**src/rtl/bsg_fifo_1rw_unbuncher.sv**
```systemverilog
// Read-side drain for a double-width 1RW FIFO ram: fetches pair-words, buffers two, emits single words low half first.
// Optional BSG_FIFO_1RW_UNBUNCHER_HALF_VALID_EN adds mem_half_i so a pair may carry only its low word.
module bsg_fifo_1rw_unbuncher #(
  parameter int width_p = 16  // must be set by the instantiating design
) (
  input  logic                   clk_i,
  input  logic                   reset_n_i,
  input  logic                   mem_empty_i,
  input  logic                   mem_ready_i,
  output logic                   mem_v_o,
  input  logic [2*width_p-1:0]   mem_data_i,
`ifdef BSG_FIFO_1RW_UNBUNCHER_HALF_VALID_EN
  input  logic                   mem_half_i,
`endif
  output logic                   v_o,
  output logic [width_p-1:0]     data_o,
  input  logic                   yumi_i
);

  typedef struct packed {
    logic                 half;
    logic [2*width_p-1:0] data;
  } entry_t;

  entry_t [1:0] buf_q, buf_d;
  logic         rd_ptr_q, rd_ptr_d;
  logic         wr_ptr_q, wr_ptr_d;
  logic [1:0]   occ_q, occ_d;
  logic         inflight_q, inflight_d;
  logic         half_q, half_d;

  logic capture, pop, head_half;
  entry_t in_entry;
  entry_t head;

  assign head = buf_q[rd_ptr_q];

`ifdef BSG_FIFO_1RW_UNBUNCHER_HALF_VALID_EN
  assign head_half     = head.half;
  assign in_entry.half = mem_half_i;
`else
  assign head_half     = 1'b0;
  assign in_entry.half = 1'b0;
`endif
  assign in_entry.data = mem_data_i;

  // Counting the in-flight read keeps the buffer from ever being oversubscribed.
  assign mem_v_o = ~mem_empty_i & ((occ_q + {1'b0, inflight_q}) < 2'd2);
  assign v_o     = (occ_q != 2'd0);
  assign data_o  = half_q ? head.data[2*width_p-1:width_p] : head.data[width_p-1:0];

  assign capture = inflight_q;
  assign pop     = yumi_i & (half_q | head_half);

  always_comb begin
    buf_d      = buf_q;
    rd_ptr_d   = rd_ptr_q;
    wr_ptr_d   = wr_ptr_q;
    occ_d      = occ_q;
    half_d     = half_q;
    inflight_d = mem_v_o & mem_ready_i;

    if (capture) begin
      buf_d[wr_ptr_q] = in_entry;
      wr_ptr_d        = ~wr_ptr_q;
    end

    if (yumi_i) half_d = ~pop;
    if (pop) rd_ptr_d = ~rd_ptr_q;

    case ({capture, pop})
      2'b10:   occ_d = occ_q + 2'd1;
      2'b01:   occ_d = occ_q - 2'd1;
      default: occ_d = occ_q;
    endcase
  end

  // Reset drops inflight_q, so a read granted just before reset is never captured.
  always_ff @(posedge clk_i or negedge reset_n_i) begin
    if (!reset_n_i) begin
      buf_q      <= '0;
      rd_ptr_q   <= 1'b0;
      wr_ptr_q   <= 1'b0;
      occ_q      <= 2'd0;
      inflight_q <= 1'b0;
      half_q     <= 1'b0;
    end else begin
      buf_q      <= buf_d;
      rd_ptr_q   <= rd_ptr_d;
      wr_ptr_q   <= wr_ptr_d;
      occ_q      <= occ_d;
      inflight_q <= inflight_d;
      half_q     <= half_d;
    end
  end

`ifndef SYNTHESIS
  a_yumi_needs_v: assert property (@(posedge clk_i) disable iff (!reset_n_i) yumi_i |-> v_o);
  a_no_overflow:  assert property (@(posedge clk_i) disable iff (!reset_n_i) inflight_q |-> (occ_q != 2'd2));
`endif

endmodule

```
**config.mk**
```make
export PLATFORM = ihp-sg13g2
export DESIGN_NAME = bsg_fifo_1rw_unbuncher
export DESIGN_NICKNAME = d
export VERILOG_FILES = /design/src/rtl/bsg_fifo_1rw_unbuncher.sv
export SDC_FILE = /design/constraint.sdc
export NUM_CORES = 1
export LEC_CHECK = 0
export BUFFER_PORTS_ARGS = -buffer_cell sg13g2_buf_4
export CAP_MARGIN = 10
export CORE_MARGIN = 20
export CORE_UTILIZATION = 45
export DETAILED_ROUTE_END_ITERATION = 10
export HOLD_SLACK_MARGIN = 0.08
export PLACE_DENSITY = 0.7
export SYNTH_ARGS = -nofsm -noshare
export SYNTH_HDL_FRONTEND = slang
export SYNTH_SLANG_ARGS = --single-unit
```
**constraint.sdc**
```tcl
create_clock -name clk_i -period 2.4 [get_ports clk_i]
set_input_delay 0.12 -clock clk_i [delete_from_list [all_inputs] [get_ports clk_i]]
set_output_delay 0.12 -clock clk_i [all_outputs]
set_load 0.03 [all_outputs]
```
==> results.tsv, run 1 <==
stage	metric	value	unit
outcome	violations	fanout limit	
grt	antenna_found_initial	0	
yosys	ys_warn_count	1	
die	rows	29	
setup_path	required	2.28	ns
timing	drv_fanout	1	
detailed_routing	dr.pass1.iters	4	
cts	cts_tree	done	
detailed_routing	drc_errors	0	
final_layout	final_common_cell	dfrbpq_1	
final_layout	utilization	59.8	%
setup_path	ff2ff_path_depth	4	
setup_path	arrival	1.34	ns
setup_path	crit_chain	buf_1 -> mux4_1 -> buf_4	
die	taps	0	
cts	clkLatencyLatePin	0.33	ns
timing	setup_viol	0	
final_layout	nFillCells	576	
die	fp.dieArea	23500	µm²
outcome	status	finished with violations	
grt	gr-total-overflow	0	
yosys	synth-seq-area-share	59.5	%
timing	rsz0062_at_grt	false	
yosys	yosys.area_share.xor_xnor	1.51	%
final_layout	final_cell_mix	dfrbpq_1 (70), mux2_1 (63), buf_4 (55)	
yosys	synthMuxAreaShare	31.1	%
die	io_pins	55	
pwr	p_comb_share	32.3	%
setup_path	critical-path-max-stage-delay	0.36	ns
place	place_ws	1.04	ns
place	gp_congestion	0.533	
pwr	sequentialPowerShare	51.1	%
grt	grt_pass1_wl	14600	µm
yosys	synth_comb_area_leader	multiplexers	
detailed_routing	vias_per_cell	6.00	
die	fp.dieH	153	µm
detailed_routing	wl	9120	µm
final_layout	area_growth	28.3	%
setup_path	crit_family	buffers and inverters	
setup_path	worst_setup_path_end_kind	output port	
flow_run	timing.max_cap.violations	0	
setup_path	cp-start-kind	flip-flop	
yosys	ys_seq_elements	70	
detailed_routing	drt_iter0_markers	50	
pwr	power_leakage	0.382	µW
grt	grt_max_degree	17	
setup_path	cp_max_fo	8	
cts	clkTransAtPathRegs	0.03	ns
die	placeableCoreArea	12400	µm²
cts	htree_levels	4	
final_layout	nNetsFinal	336	
detailed_routing	antenna_left	0	
timing	period_needed	1.46	ns
timing	final-hold-violation-count	0	
yosys	postSynthAreaPerCell	32.2	µm²
yosys	ys_types	18	
pwr	peakVddDrop	9.17	mV
die	die_w	153	µm
hold_path	hold_class	reg2reg	
pwr	internal-power	3870	µW
pwr	p_sw	1180	µW
setup_path	critPathKind	reg2out	
yosys	syn_nets	216	
setup_path	worstPathBufferInverterCount	2	
final_layout	diodes	0	
final_layout	drive_gt1_share	25.1	%
grt	grt_usage	5.64	%
cts	clkSinkCount	70	
timing	tightest_slew	0.434	ns
cts	postCtsSetupRepairBufs	0	
timing	finalCritPeriodShare	61.0	%
setup_path	cp.depth	3	
cts	cts_hold_buf	36	
timing	fin_skew	0.00340	ns
cts	clockBufferDepth	2	
timing	slew_violations	0	
die	start_util	46.6	%
pwr	sw_frac_of_total	23.3	%
timing	final.setup.worst_slack	0.936	ns
cts	cts_root_buf	buf_4	
cts	numCtsBuffers	17	
cts	cts_resized	0	
place	port_buffers	54	
timing	clock.fmax	683	MHz
yosys	syn_area	5770	µm²
timing	max_slew_margin	82.7	%
timing	setup_tns	0	ns
detailed_routing	post_drt_wl_per_cell	29.7	µm
grt	grt_pass1_vias	2217	
yosys	synthSimpleGateAreaFrac	1.38	%
hold_path	hold-path-cell-count	1	
detailed_routing	vias	1841	
setup_path	slowest_stage	buf_1	
pwr	p_clk_share	16.6	%
yosys	syn_inst	179	
pwr	power_density	682	nW/µm²
place	hpwl	6570	µm
yosys	synth-compound-area-share	0.378	%
## per-stage QoR
step | area (µm²) | cells | hold slack, ns | total power (µW)
5_1_grt | 7400 | 307 | 0.312 | 5260
2_1_floorplan | 5770 | 179 | 0.193 | 3730
6_report | 7400 | 307 | 0.293 | 5040
3_5_place_dp | 6360 | 244 | 0.272 | 4200
4_1_cts | 7400 | 307 | 0.298 | 5090
3_3_place_gp | 6360 | 244 | 0.273 | 4200
## worst reg2reg max path, stage by stage, from the launching register on
cell      delay, ns
dfrbpq_1       0.27
nor2b_2        0.25
buf_1          0.25
buf_1          0.26
mux2_1         0.21
## logic make-up after synthesis
kind of cell / Yosys count
AO/OA/AOI/OAI: 2
AND/OR/NAND/NOR: 8
XOR/XNOR: 6
buffers and inverters: 12
multiplexers: 81
flip-flops: 70
## cell usage after synthesis, drive strengths merged
master  instances  area share, %
buf            12            6.2
xor2            3           0.76
or2             2           0.35
mux4           16             11
nor2b           1           0.22
a21o            1           0.22
dfrbpq         70             59
and2            1           0.16
a21oi           1           0.16
nand2           3           0.50
nand3           1           0.16
xnor2           3           0.76
mux2           65             21
## sequential cells by signal, indices dropped and copies added (netlist names)
name	cells
wr_ptr_q	1
occ_q	2
rd_ptr_q	1
capture	1
half_q	1
buf_q	64
## metal layers
layer / wire [µm] / GRT usage [%]
Metal2: 4570 / 12.9
Metal3: 4550 / 9.94
Metal4: 4 / 0
Metal5: 0 / 0
## final cells by class
cell class	count	area, µm²	share of cell area (%)
multi-input combinational	97	1980	26.8
clock buffer	17	392	5.30
sequential	70	3430	46.4
clock inverter	10	54.4	0.736
timing repair buffer	113	1540	20.8
## power by group through the flow
stage                     Combinational, µW  Clock [µW]  Sequential (µW)
after detailed placement               1600           0             2600
after CTS                              1650         853             2580
after floorplan                        1210           0             2520
after global placement                 1600           0             2590
final                                  1630         839             2580
after global routing                   1730         899             2620
## worst paths after layout
path / start / end / slack (ns)
setup / recovery: rd_ptr_q$_DFFE_PN0P_ / data_o[9] / 0.94
hold / removal: rd_ptr_q$_DFFE_PN0P_ / rd_ptr_q$_DFFE_PN0P_ / 0.29
setup reg to reg: capture$_DFF_PN0_ / buf_q[20]$_DFFE_PN0P_ / 1.03
hold reg to reg: rd_ptr_q$_DFFE_PN0P_ / rd_ptr_q$_DFFE_PN0P_ / 0.29
max in group asynchronous: reset_n_i / buf_q[3]$_DFFE_PN0P_ / 1.36
min in group asynchronous: reset_n_i / buf_q[62]$_DFFE_PN0P_ / 0.36
Note: power is estimated with default switching activity, not from simulation.
==> run 2: changes to the inputs <==
--- a/config.mk
+++ b/config.mk
@@ -5,6 +5,7 @@
 export SDC_FILE = /design/constraint.sdc
 export NUM_CORES = 1
 export LEC_CHECK = 0
+export ABC_AREA = 1
 export BUFFER_PORTS_ARGS = -buffer_cell sg13g2_buf_4
 export CAP_MARGIN = 10
 export CORE_MARGIN = 20
==> constraint.sdc (replaced) <==
create_clock -name clk_i -period 1.45 [get_ports clk_i]
set_input_delay 0.0725 -clock clk_i [delete_from_list [all_inputs] [get_ports clk_i]]
set_output_delay 0.0725 -clock clk_i [all_outputs]
set_load 0.03 [all_outputs]
==> results.tsv, run 2 <==
stage	metric	value	unit	change
outcome	status	finished with violations		
outcome	violations	fanout limit		
cts	cts_tree	done		
die	taps	0		unchanged
grt	grt_max_degree	17		unchanged
timing	slew_violations	0		unchanged
setup_path	critPathKind	reg2out		
detailed_routing	vias	2791		+52%
detailed_routing	drc_errors	0		unchanged
timing	clock.fmax	753	MHz	
final_layout	largest_reg_flops	64		unchanged
final_layout	final_cell_mix	nand2_1 (104), dfrbpq_1 (70), o21ai_1 (64)		
final_layout	nNetsFinal	531		+58%
yosys	synth_flop_cell	dfrbpq_1		
yosys	ys_seq_elements	70		unchanged
place	port_buffers	54		unchanged
grt	grt_pass1_vias	2953		+33%
timing	final-hold-violation-count	0		unchanged
pwr	power_leakage	0.396	µW	+3.6%
detailed_routing	wl	11200	µm	+23%
grt	grt_usage	6.56	%	+0.93 points
timing	whs	0.289	ns	-0.00415 ns
setup_path	r2r_end	capture$_DFF_PN0_		
detailed_routing	vias_per_cell	5.56		-7.3%
die	rows	30		+3.4%
final_layout	drive_gt1_share	15.5	%	-9.5 points
yosys	synth-seq-area-share	56.3	%	-3.2 points
cts	htree_levels	4		unchanged
place	hpwl	8490	µm	+29%
setup_path	r2r_start	capture$_DFF_PN0_		
cts	numCtsBuffers	17		unchanged
flow_run	timing.max_cap.violations	0		unchanged
setup_path	cp_max_fo	8		unchanged
yosys	synth.top_cell.area_share	56.3	%	-3.2 points
yosys	syn_nets	399		+85%
timing	setup_tns	0	ns	unchanged
timing	setup_viol	0		unchanged
detailed_routing	wl_metal2	6120	µm	+34%
yosys	syn_area	6090	µm²	+5.7%
yosys	synth_top_cell_by_area	dfrbpq_1		
grt	gr-total-overflow	0		unchanged
detailed_routing	drt_iter0_markers	133		+170%
detailed_routing	antenna_left	0		unchanged
yosys	ys_types	20		+2
cts	cts_root_buf	buf_4		
place	gp_congestion	0.517		-2.9%
timing	rsz0062_at_grt	false		
setup_path	ff2ff_path_depth	5		+1
timing	drv_fanout	1		unchanged
detailed_routing	wl_metal4	270	µm	+6700%
final_layout	layout_top_registers	buf_q: 64 flops, occ_q: 2 flops		
die	start_util	46.3	%	-0.37 points
timing	max_slew_margin	90.7	%	+8.0 points
yosys	postSynthAreaPerCell	16.8	µm²	-48%
hold_path	hold_class	reg2reg		
timing	finalCritPeriodShare	91.6	%	
setup_path	worst_setup_path_end_kind	output port		
die	die_w	156	µm	+2.1%
cts	clockBufferDepth	2		unchanged
timing	fin_skew	0.00584	ns	+0.00244 ns
die	fp.dieH	156	µm	+2.1%
die	placeableCoreArea	13200	µm²	+6.5%
cts	clkLatencyLatePin	0.33	ns	about the same
hold_path	hold-path-cell-count	2		+1
detailed_routing	dr.pass1.iters	4		unchanged
final_layout	final_common_cell	nand2_1		
cts	postCtsSetupRepairBufs	0		unchanged
cts	clkSinkCount	70		unchanged
detailed_routing	post_drt_wl_per_cell	22.3	µm	-25%
setup_path	r2r_setup_slack	0.37	ns	-0.66 ns
pwr	power_density	1060	nW/µm²	+55%
grt	grt_pass1_wl	18000	µm	+23%
timing	period_needed	1.33	ns	
yosys	ys_top_cells_by_area	dfrbpq_1 (56%), nand2_1 (12%), o21ai_1 (9.5%)		
setup_path	required	1.38	ns	-0.90 ns
cts	clkTransAtPathRegs	0.03	ns	about the same
hold_path	holdPathEnd	buf_q[22]$_DFFE_PN0P_		
detailed_routing	maxUsedRoutingLayer	Metal4		
die	fp.dieArea	24500	µm²	+4.2%
grt	antenna_found_initial	0		unchanged
die	io_pins	55		unchanged
yosys	yosysMostFrequentCell	nand2_1		
setup_path	arrival	1.26	ns	-0.08 ns
final_layout	regMostFlops	buf_q		
final_layout	diodes	0		unchanged
yosys	synth_common_cells	nand2_1 (104), dfrbpq_1 (70), o21ai_1 (64), inv_1 (36), a21oi_1 (32)		
timing	tightest_slew	0.233	ns	-0.201 ns
detailed_routing	routed-wl-metal3	4790	µm	+5.2%
yosys	ys_warn_count	1		unchanged
hold_path	hp-start	buf_q[22]$_DFFE_PN0P_		
final_layout	utilization	58.9	%	-0.92 points
final_layout	nFillCells	696		+21%
final_layout	area_growth	27.3	%	
setup_path	cp-start-kind	flip-flop		
yosys	syn_inst	362		+100%
pwr	peakVddDrop	15.3	mV	+67%
==> run 2: cell count changes in the layout (fill, tap and decap cells not counted), moves of 21 or more <==
cell,previous run,this run
buf_1,23,44
inv_1,10,46
nand2_1,1,104
mux2_1,63,0
o21ai_1,0,64
a21oi_1,1,32
==> run 2: timing repair <==
item                       4_1_cts  5_1_grt
setup endpoints to repair        0        9
resized for setup                0        2
hold endpoints to repair        73        0
hold buffers                    36        0
==> run 2: cell type report <==
class                   instances  area, µm²  area share, %
clock buffers                  17        392           5.05
flip-flops and latches         70       3430           44.2
inverters                      38        214           2.76
multi-input cells             230       1950           25.1
repair buffers                137       1720           22.2
clock inverters                10       54.4          0.702
==> run 2: critical path, cell delays in order, from the launching register on <==
cell and delay [ns]:
dfrbpq_1 0.25, buf_2 0.16, buf_1 0.18, a21oi_1 0.09, a22oi_1 0.10, buf_4 0.14
==> run 2: where the power goes <==
part / switching, µW / internal, µW
combinational: 1480 / 1080
clock: 530 / 851
sequential: 347 / 3900
total: 2350 / 5830
==> run 2: per-stage QoR <==
step	std cells	worst slack, ns	instance area, µm²	power [µW]
3_3_place_gp	439	0.455	6720	6690
4_1_cts	502	0.0460	7750	8250
6_report	502	0.121	7760	8190
5_1_grt	502	0.0139	7760	8640
3_5_place_dp	439	0.408	6720	6780
2_1_floorplan	362	0.715	6090	5940
==> run 2: how the worst max path moves through the flow <==
stage,start,to,slack [ns],cells past startpoint
detailed placement,rd_ptr_q$_DFFE_PN0P_,data_o[7],0.41,5
finish,rd_ptr_q$_DFFE_PN0P_,data_o[7],0.12,5
global route,rd_ptr_q$_DFFE_PN0P_,data_o[9],0.01,5
global placement,rd_ptr_q$_DFFE_PN0P_,data_o[10],0.45,5
CTS,rd_ptr_q$_DFFE_PN0P_,data_o[7],0.05,5
floorplan,rd_ptr_q$_DFFE_PN0P_,data_o[10],0.72,4
==> run 2: kinds of logic after synthesis <==
logic type / count (synthesis) / share of synthesized area [%]
compound gates: 112 / 17.1
simple gates: 114 / 13.9
xor+xnor: 4 / 0.953
flops: 70 / 56.3
buf+inv: 62 / 11.8
==> run 2: layer usage <==
layer	up-vias	GRT usage (%)
Metal5	-	0
Metal4	0	0.228
Metal3	46	10.1
Metal2	1240	16.7
Metal1	1505	-
==> run 3: changes to the inputs <==
--- a/config.mk
+++ b/config.mk
@@ -9,10 +9,10 @@
 export BUFFER_PORTS_ARGS = -buffer_cell sg13g2_buf_4
 export CAP_MARGIN = 10
 export CORE_MARGIN = 20
-export CORE_UTILIZATION = 45
+export CORE_UTILIZATION = 56
 export DETAILED_ROUTE_END_ITERATION = 10
 export HOLD_SLACK_MARGIN = 0.08
-export PLACE_DENSITY = 0.7
+export PLACE_DENSITY = 0.84
 export SYNTH_ARGS = -nofsm -noshare
 export SYNTH_HDL_FRONTEND = slang
 export SYNTH_SLANG_ARGS = --single-unit
==> results.tsv, run 3 (synthesis results as in run 2) <==
stage	metric	value	unit	change
timing	fin_skew	0.00392	ns	-0.00192 ns
cts	cts_tree	done		
grt	gr-total-overflow	0		unchanged
timing	slew_violations	0		unchanged
final_layout	largest_reg_flops	64		unchanged
pwr	sequentialPowerShare	51.9	%	about the same
cts	cts_root_buf	buf_4		
timing	finalCritPeriodShare	89.9	%	-1.7 points
pwr	p_clk_share	16.7	%	-0.2 points
grt	grt_pass1_vias	2927		-0.88%
detailed_routing	post_drt_wl_per_cell	23.2	µm	+4.3%
final_layout	area_growth	27.8	%	
die	placeableCoreArea	10200	µm²	-22%
final_layout	diodes	0		unchanged
pwr	peakVddDrop	18.4	mV	+20%
detailed_routing	wl_metal4	733	µm	+170%
grt	grt_usage	7.94	%	+1.4 points
detailed_routing	dr.pass1.iters	4		unchanged
final_layout	instances_no_fill	507		+1.0%
pwr	power_leakage	0.222	µW	-44%
place	place_ws	0.410	ns	+0.00175 ns
detailed_routing	vias_per_cell	5.88		+5.8%
die	rows	26		-13%
final_layout	final_cell_mix	nand2_1 (104), dfrbpq_1 (70), o21ai_1 (64)		
pwr	p_comb_share	31.4	%	about the same
final_layout	final_common_cell	nand2_1		
grt	grt_pass1_wl	18600	µm	+3.5%
final_layout	nNetsFinal	536		+0.94%
cts	htree_levels	4		unchanged
outcome	violations	fanout limit		
setup_path	cp_max_fo	8		unchanged
final_layout	regMostFlops	buf_q		
setup_path	worst_setup_path_end_kind	output port		
detailed_routing	antenna_left	0		unchanged
cts	clkLatencyLatePin	0.33	ns	about the same
die	fp.dieH	144	µm	-7.7%
pwr	sw_frac_of_total	29.2	%	+0.46 points
outcome	status	finished with violations		
die	die_w	144	µm	-7.7%
place	port_buffers	54		unchanged
place	place_area	6750	µm²	+0.51%
timing	period_needed	1.30	ns	-0.0247 ns
pwr	p_sw	2410	µW	+2.3%
timing	whs	0.271	ns	-0.0178 ns
final_layout	drive_gt1_share	15.2	%	-0.35 points
timing	rsz0062_at_grt	false		
grt	grt_max_degree	17		unchanged
place	place_inst	444		+1.1%
timing	final-hold-violation-count	0		unchanged
setup_path	arrival	1.23	ns	-0.03 ns
setup_path	cp-start-kind	flip-flop		
die	fp.dieArea	20800	µm²	-15%
setup_path	critPathKind	reg2out		
die	start_util	59.5	%	+13 points
final_layout	design_area	7790	µm²	+0.44%
place	hpwl	8310	µm	-2.0%
grt	antenna_found_initial	0		unchanged
detailed_routing	drc_errors	0		unchanged
detailed_routing	wl	11800	µm	+5.3%
cts	numCtsBuffers	17		unchanged
timing	max_slew_margin	90.4	%	-0.32 points
pwr	internal-power	5840	µW	about the same
timing	drv_fanout	1		unchanged
detailed_routing	routed-wl-metal3	4870	µm	+1.7%
flow_run	timing.max_cap.violations	0		unchanged
place	gp_congestion	0.512		-1.1%
final_layout	layout_top_registers	buf_q: 64 flops, occ_q: 2 flops		
die	taps	0		unchanged
timing	final.setup.worst_slack	0.146	ns	+0.0247 ns
cts	clockBufferDepth	2		unchanged
cts	clkSinkCount	70		unchanged
timing	setup_tns	0	ns	unchanged
setup_path	required	1.38	ns	about the same
timing	tightest_slew	0.241	ns	+0.00793 ns
hold_path	hold_class	in2reg		
timing	setup_viol	0		unchanged
cts	clkTransAtPathRegs	0.03	ns	about the same
pwr	power_density	1060	nW/µm²	+0.26%
timing	clock.fmax	767	MHz	+1.9%
detailed_routing	wl_metal2	6170	µm	+0.77%
detailed_routing	drt_iter0_markers	181		+36%
die	io_pins	55		unchanged
detailed_routing	vias	2981		+6.8%
==> run 3: cell count changes in the layout (fill, tap and decap cells not counted), sizes merged <==
cell,before,now
buf,118,123
==> run 3: stage by stage <==
stage	total power [µW]	utilization [%]
CTS	8240	76.1
detailed placement	6780	66.0
global route	8670	76.1
global placement	6670	66.0
floorplan	5940	-
finish	8240	76.1
==> run 3: worst paths after layout <==
| check | startpoint | endpoint | slack, ns | cells after the start |
|---|---|---|---|---|
| worst max-delay path | rd_ptr_q$_DFFE_PN0P_ | data_o[5] | 0.15 | 5 |
| worst min-delay path | yumi_i | half_q$_DFFE_PN0P_ | 0.27 | 3 |
| worst max register to register | capture$_DFF_PN0_ | buf_q[57]$_DFFE_PN0P_ | 0.32 | 4 |
| worst min register to register | buf_q[47]$_DFFE_PN0P_ | buf_q[47]$_DFFE_PN0P_ | 0.29 | 2 |
| max in group asynchronous | reset_n_i | buf_q[0]$_DFFE_PN0P_ | 0.64 | 4 |
| min in group asynchronous | reset_n_i | buf_q[11]$_DFFE_PN0P_ | 0.30 | 2 |
==> run 3: power groups by stage <==
stage	logic, µW	registers [µW]	clock network (µW)
2_1_floorplan	1800	4140	0
3_3_place_gp	2420	4250	0
3_5_place_dp	2500	4280	0
4_1_cts	2580	4260	1390
5_1_grt	2850	4340	1480
6_report	2590	4280	1380
==> run 3: worst max-delay path: stages (launching register included) <==
cell and delay (ns):
dfrbpq_1 0.26, buf_2 0.17, buf_1 0.13, a21oi_1 0.09, a22oi_1 0.11, buf_4 0.14
==> run 3: repair_timing <==
action / 4_1_cts / 5_1_grt
setup buffers: 0 / 0
hold endpoints to repair: 72 / 0
endpoints found under the setup margin: 0 / 5
gates resized for setup: 0 / 2
hold buffers: 36 / 0
==> run 3: per-layer routing <==
metal   global-route usage (%)  share of wire [%]
Metal5                       0                  0
Metal4                   0.197                6.2
Metal3                    11.4                 41
Metal2                    21.4                 52
==> run 3: layout make-up <==
| cell class | count | area, µm² |
|---|---|---|
| Fill cell | 421 | 2450 |
| Timing Repair Buffer | 142 | 1750 |
| Clock buffer | 17 | 392 |
| Inverter | 38 | 214 |
| Sequential cell | 70 | 3430 |
| Multi-Input combinational cell | 230 | 1950 |
| Clock inverter | 10 | 54.4 |
